`config.mk`:
```
export PLATFORM = ihp-sg13g2
export DESIGN_NAME = flip_t_frame_ctrl
export DESIGN_NICKNAME = d
export VERILOG_FILES = /design/src/rtl/flip_t_ctrl_pkg.sv /design/src/rtl/flip_t_tok_pipe.sv /design/src/rtl/flip_t_frame_ctrl.sv
export SDC_FILE = /design/constraint.sdc
export NUM_CORES = 1
export LEC_CHECK = 0
export BUFFER_PORTS_ARGS = -buffer_cell sg13g2_buf_2
export CAP_MARGIN = 25
export CORE_UTILIZATION = 55
export CTS_BUF_LIST = sg13g2_buf_2 sg13g2_buf_4 sg13g2_buf_8
export CTS_CLUSTER_SIZE = 5
export DETAILED_ROUTE_END_ITERATION = 16
export MAX_ROUTING_LAYER = Metal4
export PLACE_DENSITY_LB_ADDON = 0.12
export SLEW_MARGIN = 15
export SYNTH_ARGS = -nofsm -noshare
export SYNTH_HDL_FRONTEND = slang
export SYNTH_SLANG_ARGS = --single-unit
```
`constraint.sdc`:
```
create_clock -name clk -period 1.65 [get_ports clk]
set_input_delay 0.0825 -clock clk [delete_from_list [all_inputs] [get_ports clk]]
set_output_delay 0.0825 -clock clk [all_outputs]
set_load 0.01 [all_outputs]
```
`src/rtl/flip_t_ctrl_pkg.sv`:
```
// Shared types and constants for the flip_t frame sequencer.
package flip_t_ctrl_pkg;

    localparam int DATA_W_DEF  = 8;
    localparam int FRAME_CNT_W = 16;

    typedef enum logic [1:0] {
        IDLE  = 2'd0,
        RUN   = 2'd1,
        DRAIN = 2'd2,
        DONE  = 2'd3
    } state_e;

endpackage

```
`src/rtl/flip_t_tok_pipe.sv`:
```
// LATENCY-deep {valid, last} token shift register that mirrors the flip_t
// datapath occupancy; it advances only when the datapath is clock-enabled.
module flip_t_tok_pipe #(
    parameter int LATENCY = 2
) (
    input  logic               clk_i,
    input  logic               reset_i,
    input  logic               clr_i,
    input  logic               en_i,
    input  logic               vld_i,
    input  logic               last_i,
    output logic [LATENCY-1:0] vld_o,
    output logic               last_o
);

    logic [LATENCY-1:0] vld_q, vld_d;
    logic [LATENCY-1:0] last_q, last_d;

    // Next token state: flush on clear, shift one slot per enabled cycle.
    always_comb begin
        vld_d  = vld_q;
        last_d = last_q;
        if (clr_i) begin
            vld_d  = {LATENCY{1'b0}};
            last_d = {LATENCY{1'b0}};
        end else if (en_i) begin
            vld_d[0]  = vld_i;
            last_d[0] = last_i;
            for (int i = 1; i < LATENCY; i++) begin
                vld_d[i]  = vld_q[i-1];
                last_d[i] = last_q[i-1];
            end
        end else begin
            vld_d  = vld_q;
            last_d = last_q;
        end
    end

    // Token registers.
    always_ff @(posedge clk_i) begin
        if (reset_i) begin
            vld_q  <= {LATENCY{1'b0}};
            last_q <= {LATENCY{1'b0}};
        end else begin
            vld_q  <= vld_d;
            last_q <= last_d;
        end
    end

    assign vld_o  = vld_q;
    assign last_o = last_q[LATENCY-1];

endmodule

```
`src/rtl/flip_t_frame_ctrl.sv`:
```
// Frame sequencer for flip_t: feeds one fixed-length frame through the datapath,
// stalls it under output backpressure and reports frame completion.
module flip_t_frame_ctrl
    import flip_t_ctrl_pkg::*;
#(
    parameter int DATA_W    = DATA_W_DEF,
    parameter int FRAME_LEN = 256,
    parameter int LATENCY   = 2
) (
    input  logic                   clk,
    input  logic                   reset,
    input  logic                   start,
    input  logic                   abort,
    input  logic [DATA_W-1:0]      s_data,
    input  logic                   s_valid,
    output logic                   s_ready,
    output logic [DATA_W-1:0]      m_data,
    output logic                   m_valid,
    output logic                   m_last,
    input  logic                   m_ready,
    output logic                   dut_enb,
    output logic [DATA_W-1:0]      dut_din,
    input  logic [DATA_W-1:0]      dut_dout,
    output logic                   dut_rst,
    output logic                   busy,
    output logic                   done,
    output logic [FRAME_CNT_W-1:0] frame_cnt
);

    localparam logic [15:0] LAST_IDX = 16'(FRAME_LEN - 1);

    state_e                 state_q, state_d;
    logic [15:0]            in_cnt_q, in_cnt_d;
    logic [FRAME_CNT_W-1:0] frame_cnt_q, frame_cnt_d;
    logic [LATENCY-1:0]     vld_pipe_s;
    logic                   last_tail_s;
    logic                   can_adv_s;
    logic                   accept_s;
    logic                   step_s;
    logic                   is_last_s;

    flip_t_tok_pipe #(
        .LATENCY (LATENCY)
    ) u_tok_pipe (
        .clk_i   (clk),
        .reset_i (reset),
        .clr_i   (abort),
        .en_i    (step_s),
        .vld_i   (accept_s),
        .last_i  (accept_s & is_last_s),
        .vld_o   (vld_pipe_s),
        .last_o  (last_tail_s)
    );

    // Handshake and datapath stepping; abort masks every forward action.
    always_comb begin
        m_valid   = vld_pipe_s[LATENCY-1];
        m_last    = last_tail_s & m_valid;
        m_data    = dut_dout;
        can_adv_s = ~m_valid | m_ready;
        is_last_s = (in_cnt_q == LAST_IDX);
        s_ready   = (state_q == RUN) & can_adv_s & ~abort;
        accept_s  = s_valid & s_ready;
        step_s    = can_adv_s & ~abort & (accept_s | (|vld_pipe_s));
        dut_enb   = step_s;
        dut_din   = accept_s ? s_data : {DATA_W{1'b0}};
        dut_rst   = reset | abort;
        busy      = (state_q != IDLE);
        done      = (state_q == DONE);
        frame_cnt = frame_cnt_q;
    end

    // Frame state machine and counters.
    always_comb begin
        state_d     = state_q;
        in_cnt_d    = in_cnt_q;
        frame_cnt_d = frame_cnt_q;
        if (abort) begin
            state_d  = IDLE;
            in_cnt_d = 16'd0;
        end else begin
            case (state_q)
                IDLE: begin
                    if (start) begin
                        state_d  = RUN;
                        in_cnt_d = 16'd0;
                    end else begin
                        state_d = IDLE;
                    end
                end
                RUN: begin
                    if (accept_s) begin
                        in_cnt_d = in_cnt_q + 16'd1;
                        state_d  = is_last_s ? DRAIN : RUN;
                    end else begin
                        state_d = RUN;
                    end
                end
                DRAIN: begin
                    if (vld_pipe_s == {LATENCY{1'b0}}) begin
                        state_d = DONE;
                    end else begin
                        state_d = DRAIN;
                    end
                end
                DONE: begin
                    state_d     = IDLE;
                    frame_cnt_d = frame_cnt_q + FRAME_CNT_W'(1);
                end
                default: begin
                    state_d = IDLE;
                end
            endcase
        end
    end

    // State and counter registers.
    always_ff @(posedge clk) begin
        if (reset) begin
            state_q     <= IDLE;
            in_cnt_q    <= 16'd0;
            frame_cnt_q <= {FRAME_CNT_W{1'b0}};
        end else begin
            state_q     <= state_d;
            in_cnt_q    <= in_cnt_d;
            frame_cnt_q <= frame_cnt_d;
        end
    end

endmodule

```
`ihp-sg13g2_excerpts/config.mk`:
```
# Excerpt of ihp-sg13g2/config.mk
# A value set with ?= is a default, which the design's own settings replace.
export DONT_USE_CELLS += \
sg13g2_lgcp_1 \
sg13g2_sighold \
sg13g2_slgcp_1 \
sg13g2_dfrbp_2
export CORE_MARGIN ?= 17.5
export PLACE_DENSITY ?= 0.65
export MIN_ROUTING_LAYER    ?= Metal2
export MAX_ROUTING_LAYER    ?= Metal5
```
`ihp-sg13g2_excerpts/tech.lef`:
```
# Excerpt of ihp-sg13g2/lef/sg13g2_tech.lef
LAYER Metal2
  TYPE ROUTING ;
  DIRECTION VERTICAL ;
  PITCH 0.48 ;
  WIDTH 0.20 ;
END Metal2
LAYER Metal3
  TYPE ROUTING ;
  DIRECTION HORIZONTAL ;
  PITCH 0.42 ;
  WIDTH 0.20 ;
END Metal3
LAYER Metal4
  TYPE ROUTING ;
  DIRECTION VERTICAL ;
  PITCH 0.48 ;
  WIDTH 0.20 ;
END Metal4
LAYER Metal5
  TYPE ROUTING ;
  DIRECTION HORIZONTAL ;
  PITCH 0.42 ;
  WIDTH 0.20 ;
END Metal5
# Excerpt of ihp-sg13g2/lef/sg13g2_stdcell.lef
SITE CoreSite
  CLASS CORE ;
  SIZE 0.48 BY 3.78 ;
END CoreSite
```
`ihp-sg13g2_excerpts/setRC.tcl`:
```
# Excerpt of ihp-sg13g2/setRC.tcl
# kohm/um and pF/um, for estimates until the routed wires are extracted.
set_layer_rc -layer Metal2 -resistance 2.53519E-03 -capacitance 1.69121E-04
set_layer_rc -layer Metal3 -resistance 1.54329E-03 -capacitance 1.82832E-04
set_layer_rc -layer Metal4 -resistance 6.31424E-04 -capacitance 1.66454E-04
set_layer_rc -layer Metal5 -resistance 6.84051E-04 -capacitance 8.57431E-05
set_wire_rc -signal -resistance 2.07259E-03 -capacitance 1.73072E-04
set_wire_rc -clock -resistance 2.48603E-03 -capacitance 1.44812E-04
```
`ihp-sg13g2_excerpts/cells.lib`:
```
/* Excerpt of the cell library that the flow read, with its values unchanged. Cells: for some kinds
   of gate, the type with the most total area after synthesis (run 1). It also covers part of the
   worst setup path after synthesis (run 1). Some of that path's arcs have their delay table, in
   full. Further tables are examples, with their first few index points only. Everything else is
   left out. */
/* ihp-sg13g2/lib/sg13g2_stdcell_typ_1p20V_25C.lib */
library (sg13g2_stdcell_typ_1p20V_25C) {
  delay_model : table_lookup;
  capacitive_load_unit (1,pf);
  leakage_power_unit : "1pW";
  time_unit : "1ns";
  voltage_unit : "1V";
  nom_temperature : 25;
  nom_voltage : 1.2;
  operating_conditions (sg13g2_stdcell_typ_1p20V_25C) {
    process : 1;
    temperature : 25;
    voltage : 1.2;
  }
  lu_table_template (TIMING_DELAY_7x7ds1) {
    variable_1 : input_net_transition;
    variable_2 : total_output_net_capacitance;
  }
  power_lut_template (passive_POWER_7x1ds1) {
    variable_1 : input_transition_time;
  }
  cell (sg13g2_a21oi_1) {
    area : 9.072;
    cell_leakage_power : 114.477;
    pin (Y) {
      direction : "output";
      function : "!((A1*A2)+B1)";
    }
    pin (A1) {
      direction : "input";
      capacitance : 0.00301392;
      rise_capacitance : 0.00298592;
      fall_capacitance : 0.00304192;
    }
    pin (A2) {
      direction : "input";
      capacitance : 0.00304949;
      rise_capacitance : 0.00309582;
      fall_capacitance : 0.00300316;
    }
    pin (B1) {
      direction : "input";
      capacitance : 0.00287829;
      rise_capacitance : 0.0029488;
      fall_capacitance : 0.00280779;
    }
  }
  cell (sg13g2_and2_1) {
    area : 9.072;
    cell_leakage_power : 137.61;
    pin (X) {
      direction : "output";
      function : "(A*B)";
    }
    pin (A) {
      direction : "input";
      capacitance : 0.00254256;
      rise_capacitance : 0.00254437;
      fall_capacitance : 0.00254074;
    }
    pin (B) {
      direction : "input";
      capacitance : 0.00253612;
      rise_capacitance : 0.0025895;
      fall_capacitance : 0.00248274;
    }
  }
  cell (sg13g2_buf_8) {
    area : 23.5872;
    pin (X) {
      direction : "output";
      function : "A";
      timing () {
        related_pin : "A";
        timing_sense : positive_unate;
        timing_type : combinational;
        cell_rise (TIMING_DELAY_7x7ds1) {
          index_1 ("0.0186, 0.0966, 0.174, 0.3294, 0.6408, 1.263, 2.5074");
          index_2 ("0.001, 0.1872, 0.312, 0.5184, 0.864, 1.44, 2.4");
          values ( \
            "0.0558704, 0.128711, 0.172578, 0.244419, 0.365035, 0.565099, 0.898737", \
            "0.0936785, 0.167695, 0.211413, 0.283443, 0.403843, 0.604508, 0.938082", \
            "0.118276, 0.194256, 0.23788, 0.309986, 0.430223, 0.630608, 0.964049", \
            "0.153844, 0.234287, 0.277558, 0.348997, 0.468887, 0.668695, 1.00243", \
            "0.202884, 0.292883, 0.335451, 0.406911, 0.526009, 0.725633, 1.05896", \
            "0.269509, 0.377137, 0.419155, 0.489546, 0.608051, 0.806617, 1.13888", \
            "0.359444, 0.487487, 0.536873, 0.606497, 0.725066, 0.923544, 1.25452" \
          );
        }
      }
    }
    pin (A) {
      direction : "input";
      capacitance : 0.00856578;
      rise_capacitance : 0.00870885;
      fall_capacitance : 0.00842272;
    }
  }
  cell (sg13g2_dfrbpq_1) {
    area : 48.9888;
    cell_leakage_power : 510.516;
    pin (Q) {
      direction : "output";
      function : "IQ";
    }
    pin (CLK) {
      direction : "input";
      capacitance : 0.00276968;
      rise_capacitance : 0.00296935;
      fall_capacitance : 0.00253673;
      internal_power () {
        rise_power (passive_POWER_7x1ds1) {
          index_1 ("0.0186, 0.0966");
          values ( \
            "0.0110468, 0.0106605" \
          );
        }
      }
    }
    pin (D) {
      direction : "input";
      capacitance : 0.00141962;
      rise_capacitance : 0.00140953;
      fall_capacitance : 0.00142972;
    }
    pin (RESET_B) {
      direction : "input";
      capacitance : 0.00508666;
      rise_capacitance : 0.00509659;
      fall_capacitance : 0.00507838;
    }
    ff (IQ,IQN) {
      clear : "RESET_B'";
      clocked_on : "CLK";
      next_state : "D";
    }
  }
  cell (sg13g2_mux2_1) {
    area : 18.144;
    cell_leakage_power : 246.339;
    pin (X) {
      direction : "output";
      function : "(!S*A0)+(S*A1)";
    }
    pin (A0) {
      direction : "input";
      capacitance : 0.00278055;
      rise_capacitance : 0.00282301;
      fall_capacitance : 0.00273808;
    }
    pin (A1) {
      direction : "input";
      capacitance : 0.00288461;
      rise_capacitance : 0.0029269;
      fall_capacitance : 0.00284232;
    }
    pin (S) {
      direction : "input";
      capacitance : 0.00505031;
      rise_capacitance : 0.00509659;
      fall_capacitance : 0.00500403;
    }
  }
  cell (sg13g2_nand4_1) {
    area : 10.8864;
    pin (Y) {
      direction : "output";
      function : "!(A*B*C*D)";
      timing () {
        related_pin : "D";
        timing_sense : negative_unate;
        timing_type : combinational;
        cell_fall (TIMING_DELAY_7x7ds1) {
          index_1 ("0.0186, 0.0966, 0.174, 0.3294, 0.6408, 1.263, 2.5074");
          index_2 ("0.001, 0.0234, 0.039, 0.0648, 0.108, 0.18, 0.3");
          values ( \
            "0.0829563, 0.26089, 0.383439, 0.585524, 0.924268, 1.4886, 2.429", \
            "0.108794, 0.289985, 0.412895, 0.615797, 0.954387, 1.51909, 2.45905", \
            "0.1265, 0.313436, 0.436884, 0.639755, 0.978807, 1.54337, 2.48389", \
            "0.15249, 0.354015, 0.480567, 0.684932, 1.02435, 1.58912, 2.53059", \
            "0.187634, 0.422377, 0.557601, 0.77073, 1.11463, 1.68012, 2.62139", \
            "0.228723, 0.531543, 0.685669, 0.918641, 1.28188, 1.86062, 2.80524", \
            "0.284925, 0.693449, 0.885356, 1.15815, 1.56272, 2.18255, 3.1595" \
          );
        }
      }
    }
    pin (A) {
      direction : "input";
      capacitance : 0.00287103;
      rise_capacitance : 0.00290247;
      fall_capacitance : 0.00283958;
    }
    pin (B) {
      direction : "input";
      capacitance : 0.00301034;
      rise_capacitance : 0.00310698;
      fall_capacitance : 0.00291369;
    }
    pin (C) {
      direction : "input";
      capacitance : 0.00302907;
      rise_capacitance : 0.00313842;
      fall_capacitance : 0.00291972;
    }
    pin (D) {
      direction : "input";
      capacitance : 0.00299934;
      rise_capacitance : 0.00312127;
      fall_capacitance : 0.00287742;
    }
  }
}
```
; Use of the excerpt's cells after synthesis (run 1)
[synth_cell_usage]
columns = cell, count, total_area_um2
row1 = dfrbpq_1, 38, 1861.6
row2 = mux2_1, 15, 272.2
row3 = and2_1, 23, 208.7
row4 = a21oi_1, 22, 199.6
row5 = nand4_1, 16, 174.2
row6 = buf_8, 1, 23.6
row7 = types not in the excerpt (23), 144, 1369.9
row8 = all cells, 259, 4109.6

; Slew, load and delay along the worst setup path after synthesis (run 1)
; No wires, ideal clock.
[synth_path_start]
kind = register -> register
launch_clock_arrival_ns = 0.0000
[synth_arcs]
columns = cell, arc, edge_in_out, in_slew_ns, load_cap_pF, cell_delay_ns
row1 = dfrbpq_1, CLK->Q, rise->rise, 0.0000, 0.0117, 0.1785
row2 = buf_8, A->X, rise->rise, 0.0582, 0.0300, 0.0865
row3 = nand3b_1, B->Y, rise->fall, 0.0301, 0.0036, 0.0755
row4 = buf_4, A->X, fall->fall, 0.0605, 0.0250, 0.0993
row5 = nor4_2, A->Y, fall->rise, 0.0351, 0.0264, 0.2694
row6 = nand4_1, D->Y, rise->fall, 0.2871, 0.0050, 0.1807
row7 = mux2_1, S->X, fall->rise, 0.1092, 0.0014, 0.1535
[synth_capture]
arrival_time_ns = 1.0435
required_time_ns = 1.5319
path_slack_ns = 0.4884

==> results of run 1 <==
==> layer usage <==
layer | track usage, % | wire length, um | vias to the layer above
Metal5 | - | 0 | -
Metal1 | - | - | 1071
Metal3 | 10.6 | 2970 | 31
Metal4 | 0.0323 | 145 | 0
Metal2 | 19.1 | 3950 | 837
==> worst max-delay path: stages (launching register included) <==
cell      delay, ps
dfrbpq_1        230
nor2b_1         220
buf_1           140
and3_1          210
buf_1           170
and2_1          120
buf_2            90
==> cells by family after synthesis <==
logic type      after synthesis  synth area share (%)
buf+inv                      29                  5.34
simple gates                137                  32.4
mux                          15                  6.62
other cells                   1                 0.177
xor+xnor                      9                  3.18
flops                        38                  45.3
compound gates               30                  6.98
==> cell usage after synthesis, types with 3 or more instances <==
cell      instances
mux2_1           15
nand4_1          16
and3_1            6
buf_1            15
and2_1           23
or3_1             5
xnor2_1           5
nand3_1          17
nor2_1           27
nor2b_1           9
nand2_1           9
or4_1             3
and4_1            7
nor4_1            5
xor2_1            4
o21ai_1           4
dfrbpq_1         38
inv_1            10
a21o_1            4
nor3_1            4
a21oi_1          22
==> final cells by class <==
| cell class | instances | area share (%) |
|---|---|---|
| Tie cell | 38 | 5.66 |
| Clock inverter | 2 | 0.224 |
| Inverter | 10 | 1.12 |
| Sequential cell | 38 | 38.2 |
| Timing Repair Buffer | 60 | 10.6 |
| Multi-Input combinational cell | 191 | 41.5 |
| Clock buffer | 9 | 2.68 |
==> cell usage in the layout (no fill, tap or decap), drive strengths merged, types with 9 or more instances in the layout <==
cell type	n
nand3	17
nand2	9
inv	12
dfrbpq	38
nor2b	9
tiehi	38
nor2	28
nand4	16
buf	69
mux2	15
a21oi	22
and2	23
==> path summary, 6_finish.rpt <==
check / end / cells after the start / startpoint
max: dut_din[6] / 6 / state_q[0]
min: frame_cnt[11] / 3 / reset
max reg2reg: frame_cnt[14] / 5 / state_q[1]
min reg2reg: u_tok_pipe.last_q[0] / 2 / u_tok_pipe.last_q[0]
==> metrics by stage <==
step                      hold WS (ps)  cell area [sq um]  util [%]  worst slack, ps  cells
after floorplan                    206               4380         -              488    296
after global placement             165               4730      66.2              355    337
after detailed placement           165               4730      66.2              320    337
after CTS                          126               4870      68.2              156    348
after global routing               121               4870      68.2             4.17    348
final                              131               4870      68.2              172    348
==> sequential cells by signal, summed over array words and instances (netlist names) <==
signal	flops
in_cnt_q	16
frame_cnt	16
u_tok_pipe.last_q	2
state_q	2
u_tok_pipe.vld_o	2
==> power by group through the flow <==
stage | clock network, mW | registers [mW] | logic (mW)
floorplan | 0 | 1.26 | 0.0444
global placement | 0 | 1.26 | 0.0653
detailed placement | 0 | 1.26 | 0.0662
CTS | 0.432 | 1.25 | 0.0664
global route | 0.465 | 1.24 | 0.0774
finish | 0.416 | 1.25 | 0.0676
==> flow_metrics.tcl, run 1 <==
set metrics [dict create \
    fmax_ghz 0.677 \
    p_int_mw 1.47 \
    io-pin-count 61 \
    drv_fanout 0 \
    grt_max_degree 9 \
    cap_violations 0 \
    yosysWarnings 1 \
    synth.largest_area_cell "dfrbpq_1" \
    worstMarginPinSlew_ps 355 \
    wl_per_cell_um 20.3 \
    drc_errors 0 \
    coreArea_sq_um 7150 \
    vdd_drop_max_mv 4.11 \
    endpoint_kind "output pin" \
    cts_root_buf "buf_4" \
    fin_nets 370 \
    overflow 0 \
    finalHoldViolCount 0 \
    fin_tns_setup_ps 0 \
    ys_top_cells_by_area "dfrbpq_1, mux2_1, and2_1" \
    ys_seq_area_share_pct 45.3 \
    dp_hpwl_um 5550 \
    required_ps 1570 \
    clk_latency_ps 230 \
    synth_area_sq_um 4110 \
    fillers 375 \
    gp_congestion 0.732 \
    syn_inst 259 \
    dieArea_sq_um 14700 \
    cp_data_arrival_time_ps 1400 \
    post-cts-setup-buffer-count 0 \
    antenna_found_initial 0 \
    htree_levels 3 \
    vias_per_cell 5.57 \
    die_y_um 121 \
    regArea_sq_um 1860 \
    total_power_mw 1.73 \
    port_buffers 44 \
    nWellTaps 0 \
    vias 1939 \
    crit_fanout 8 \
    critPathKind "reg2out" \
    yosys_register_bits 38 \
    syn_avg_cell_area_sq_um 15.9 \
    ant_nets 0 \
    n_antenna_cell 0 \
    cts.hold.buffers_added 0 \
    powerDensity_nw_per_um2 355 \
    syn_to_final_growth_pct 18.5 \
    dr.pass1.iters 4 \
    netlist.area_leader.share_pct 45.3 \
    ys.flop_type "dfrbpq_1" \
    start_kind "register" \
    clkTransAtPathRegs_ps 40 \
    tritoncts "built" \
    drive_gt1_share_pct 15.8 \
    rsz0062_at_grt "no" \
    holdCritPathClass "in2reg" \
    clock_sinks 38 \
    track_usage_pct 9.99 \
    clkPwrFrac_pct 24.1 \
    synthDistinctLibCells 29 \
    finClkSkew_ps 7.23 \
    comb_power_share_pct 3.9 \
    period_share_pct 89.6 \
    leakagePower_nw 159 \
    initial_utilization_pct 57.5 \
    grt_pass1_vias 2046 \
    p_seq_share_pct 72.0 \
    drtIter0Drc 70 \
    ff2ff_setup_slack_ps 310 \
    power.switching_mw 0.259 \
    die_w_um 121 \
    row_count 22 \
    p_sw_share_pct 15.0 \
    cts_buffer_depth 2 \
    slew_violations 0 \
    setup-violations-final 0 \
    wl_um 7070 \
    relSlewSlack_pct 85.8 \
    status "completed" \
    cts_resized 0 \
    grt_pass1_wl_um 11900 \
    multi_input_area_sq_um 2020 \
    period_minus_slack_ps 1480 \
    cts_buffers 9 \
]
Power figures use the tool's default switching activity.
==> run 2: changes to the inputs <==
Settings changed: CORE_UTILIZATION 55 to 39.
==> flow_metrics.tcl, run 2 (synthesis gave the netlist of run 1 again) <==
set metrics [dict create \
    status "completed" \
    dieArea_sq_um 18900 \
    setup-violations-final 0 \
    dp.cells 337 \
    antenna_found_initial 0 \
    cts.hold.buffers_added 0 \
    stdcell_count 348 \
    fillers 610 \
    wl_per_cell_um 21.3 \
    post-cts-setup-buffer-count 0 \
    slew_violations 0 \
    layout_common_cells "buf_2, dfrbpq_1, tiehi" \
    power.switching_mw 0.265 \
    fmax_ghz 0.726 \
    fin_nets 370 \
    row_count 26 \
    clock_sinks 38 \
    worstMarginPinSlew_ps 369 \
    worst_slack_ps 272 \
    p_seq_share_pct 71.8 \
    port_buffers 44 \
    finClkSkew_ps 7.87 \
    overflow 0 \
    critPathKind "reg2out" \
    vias_per_cell 5.66 \
    drv_fanout 0 \
    min_path_cells 4 \
    comb_power_share_pct 3.9 \
    grt_pass1_vias 2081 \
    period_minus_slack_ps 1380 \
    required_ps 1570 \
    clk_latency_ps 230 \
    n_antenna_cell 0 \
    crit_start "state_q[0]" \
    leakagePower_nw 339 \
    drc_errors 0 \
    powerDensity_nw_per_um2 356 \
    drtIter0Drc 75 \
    gp_congestion 0.677 \
    coreArea_sq_um 10000 \
    grt_max_degree 9 \
    final_common_cell "buf_2" \
    initial_utilization_pct 40.9 \
    rsz0062_at_grt "no" \
    p_sw_share_pct 15.3 \
    cts_resized 0 \
    wl_um 7420 \
    worstHoldStart "reset" \
    dr.pass1.iters 4 \
    cp_data_arrival_time_ps 1300 \
    stdcell_area_sq_um 4870 \
    finalHoldViolCount 0 \
    dp_worst_setup_slack_ps 300 \
    wl_metal2_um 3810 \
    cap_violations 0 \
    cts_buffer_depth 2 \
    track_usage_pct 7.95 \
    dpl_cell_area_sq_um 4730 \
    syn_to_final_growth_pct 18.5 \
    ant_nets 0 \
    period_share_pct 83.5 \
    endpoint_kind "output pin" \
    drive_gt1_share_pct 15.8 \
    cts_root_buf "buf_4" \
    total_power_mw 1.74 \
    start_kind "register" \
    die_y_um 138 \
    route.top_layer_used "Metal4" \
    metal3WireLength_um 3480 \
    crit_fanout 8 \
    tritoncts "built" \
    fin_tns_setup_ps 0 \
    dp_hpwl_um 5640 \
    clkPwrFrac_pct 24.4 \
    nWellTaps 0 \
    vias 1970 \
    relSlewSlack_pct 85.3 \
    io-pin-count 61 \
    clkTransAtPathRegs_ps 40 \
    metal4_length_um 126 \
    p_int_mw 1.47 \
    die_w_um 138 \
    r2r-start "state_q[0]" \
    reg2reg_depth 5 \
    holdCritPathClass "in2reg" \
    vdd_drop_max_mv 2.55 \
    cts_buffers 9 \
    grt_pass1_wl_um 12500 \
    htree_levels 3 \
]
==> run 2: cell counts in the layout (fill, tap and decap cells not counted) <==
No cell type changed its count.
==> run 2: critical path, cell delays in order, from the launching register on <==
cell and delay, ps:
dfrbpq_1 240, nor2b_1 210, and3_1 250, buf_1 170, and2_1 120, buf_2 80
==> run 2: routing by layer <==
layer | vias to the layer above | track usage [%]
Metal3 | 30 | 9.56
Metal2 | 868 | 13.7
Metal1 | 1072 | -
Metal4 | 0 | 0.0488
Metal5 | - | -
==> run 2: path summary, 6_finish.rpt <==
check | end | slack (ps)
max | dut_din[5] | 270
min | in_cnt_q[14] | 140
max reg2reg | in_cnt_q[10] | 290
min reg2reg | u_tok_pipe.last_q[1] | 310
==> run 2: area by class of cell <==
cell class / count / area [sq um] / share of cell area [%]
Timing Repair Buffer: 60 / 515 / 10.6
Clock buffer: 9 / 131 / 2.68
Inverter: 10 / 54.4 / 1.12
Clock inverter: 2 / 10.9 / 0.224
Sequential cell: 38 / 1860 / 38.2
Multi-Input combinational cell: 191 / 2020 / 41.5
Tie cell: 38 / 276 / 5.66
==> run 2: power by group through the flow <==
stage	clock, mW	sequential, mW	combinational (mW)
finish	0.423	1.25	0.0669
global route	0.481	1.24	0.0782
CTS	0.448	1.25	0.0669
detailed placement	0	1.26	0.0666
global placement	0	1.26	0.0661
floorplan	0	1.26	0.0444
==> run 2: stage by stage <==
step | util (%) | hold slack, ps
after detailed placement | 47.1 | 165
after floorplan | - | 206
after global routing | 48.5 | 139
final | 48.5 | 139
after global placement | 47.1 | 165
after CTS | 48.5 | 132
==> run 3: changes to the inputs <==
Clock period 1.65 ns to 1.2 ns, I/O delays scaled along.
==> flow_metrics.tcl, run 3 (synthesis gave the netlist of run 1 again) <==
set metrics [dict create \
    vdd_drop_max_mv 3.77 \
    vias 2065 \
    use_metal2_pct 14.2 \
    track_usage_pct 7.87 \
    multi_input_area_sq_um 2050 \
    holdCritPathClass "in2reg" \
    nWellTaps 0 \
    wl_metal2_um 4000 \
    die_w_um 138 \
    drv_fanout 0 \
    grt_pass1_wl_um 12200 \
    grt_pass1_vias 2074 \
    ff2ff_setup_slack_ps 50 \
    die_y_um 138 \
    metal3WireLength_um 3530 \
    r2r-end "in_cnt_q[3]" \
    drive_gt1_share_pct 18.5 \
    overflow 0 \
    grt_max_degree 9 \
    required_ps 1310 \
    cap_violations 0 \
    cp_data_arrival_time_ps 1250 \
    min_path_cells 2 \
    port_buffers 44 \
    leakagePower_nw 323 \
    status "completed" \
    worst_slack_ps 54.9 \
    slew_violations 0 \
    wl_per_cell_um 20.7 \
    hold_end "frame_cnt[8]" \
    n_antenna_cell 0 \
    final_common_cell "buf_2" \
    regArea_sq_um 1870 \
    setup-violations-final 0 \
    drc_errors 0 \
    crit_start "state_q[0]" \
    grt_use_metal3_pct 9.03 \
    cts_buffer_depth 2 \
    gp_congestion 0.677 \
    fin_tns_setup_ps 0 \
    finalHoldViolCount 0 \
    worstHoldStart "reset" \
    worst_hold_slack_ps 25.6 \
    fmax_ghz 0.873 \
    endpoint_kind "register" \
    tritoncts "built" \
    reg2reg_depth 7 \
    syn_to_final_growth_pct 24.1 \
    initial_utilization_pct 40.9 \
    metal4_length_um 177 \
    vias_per_cell 5.54 \
    clkTransAtPathRegs_ps 40 \
    fin_nets 395 \
    relSlewSlack_pct 93.1 \
    dr.pass1.iters 4 \
    drtIter0Drc 123 \
    ant_nets 0 \
    io-pin-count 61 \
    cts_root_buf "buf_4" \
    crit_fanout 5 \
    wl_um 7710 \
    use_metal4_pct 0 \
    clock_sinks 38 \
    r2r-start "state_q[0]" \
    dp_worst_setup_slack_ps 40.6 \
    period_share_pct 95.4 \
    coreArea_sq_um 10000 \
    critPathKind "reg2reg" \
    row_count 26 \
    dp_hpwl_um 5930 \
    gr-max-usage-layer "Metal2" \
    period_minus_slack_ps 1150 \
    clk_latency_ps 230 \
    fillers 620 \
    start_kind "register" \
    layout_common_cells "buf_2, tiehi, dfrbpq_1" \
    htree_levels 3 \
    finClkSkew_ps 8.45 \
    powerDensity_nw_per_um2 470 \
    cts_buffers 9 \
    dieArea_sq_um 18900 \
    antenna_found_initial 0 \
    worstMarginPinSlew_ps 174 \
]
==> run 3: what timing repair did <==
item,CTS,global route
gates resized for setup,5,7
endpoints found under the hold margin,0,0
setup endpoints to repair,8,25
hold buffers,0,0
pin swaps,1,0
setup buffers,1,3
cloned,0,0
==> run 3: worst max-delay path by stage <==
stage                         end  slack (ps)
CTS                    dut_din[4]          20
finish                in_cnt_q[3]          50
detailed placement    in_cnt_q[8]          40
global route          in_cnt_q[8]         -10
floorplan           frame_cnt[14]          40
global placement      in_cnt_q[9]          60
==> run 3: per-stage QoR <==
step	std cells	area (sq um)	util (%)	power, mW
2_1_floorplan	296	4380	-	1.80
3_3_place_gp	358	4890	48.6	1.83
3_5_place_dp	358	4890	48.6	1.83
4_1_cts	370	5040	50.2	2.42
5_1_grt	373	5100	50.7	2.49
6_report	373	5100	50.7	2.39
==> run 3: cell type report <==
class	count	area share, %
inverters	10	1.07
clock inverters	2	0.214
tie cells	38	5.41
flip-flops and latches	38	36.6
multi-input cells	191	40.2
repair buffers	85	14.0
clock buffers	9	2.56
==> run 3: where the power goes <==
| part | switching, mW | total (mW) | internal [mW] |
|---|---|---|---|
| Sequential | 0.00141 | 1.71 | 1.71 |
| Combinational | 0.0668 | 0.107 | 0.0398 |
| Clock | 0.293 | 0.573 | 0.280 |
==> run 3: per-layer routing <==
layer	up-vias	part of all wire, %
Metal5	-	0
Metal1	1117	-
Metal3	45	46
Metal2	903	52
Metal4	0	2.3
==> run 3: worst max-delay path, cell delays in order, from the launching register on <==
cell and delay, ps:
dfrbpq_2 200, nor2b_2 130, buf_2 100, buf_1 90, nand4_1 120, buf_1 130, a21oi_1 110, mux2_1 170
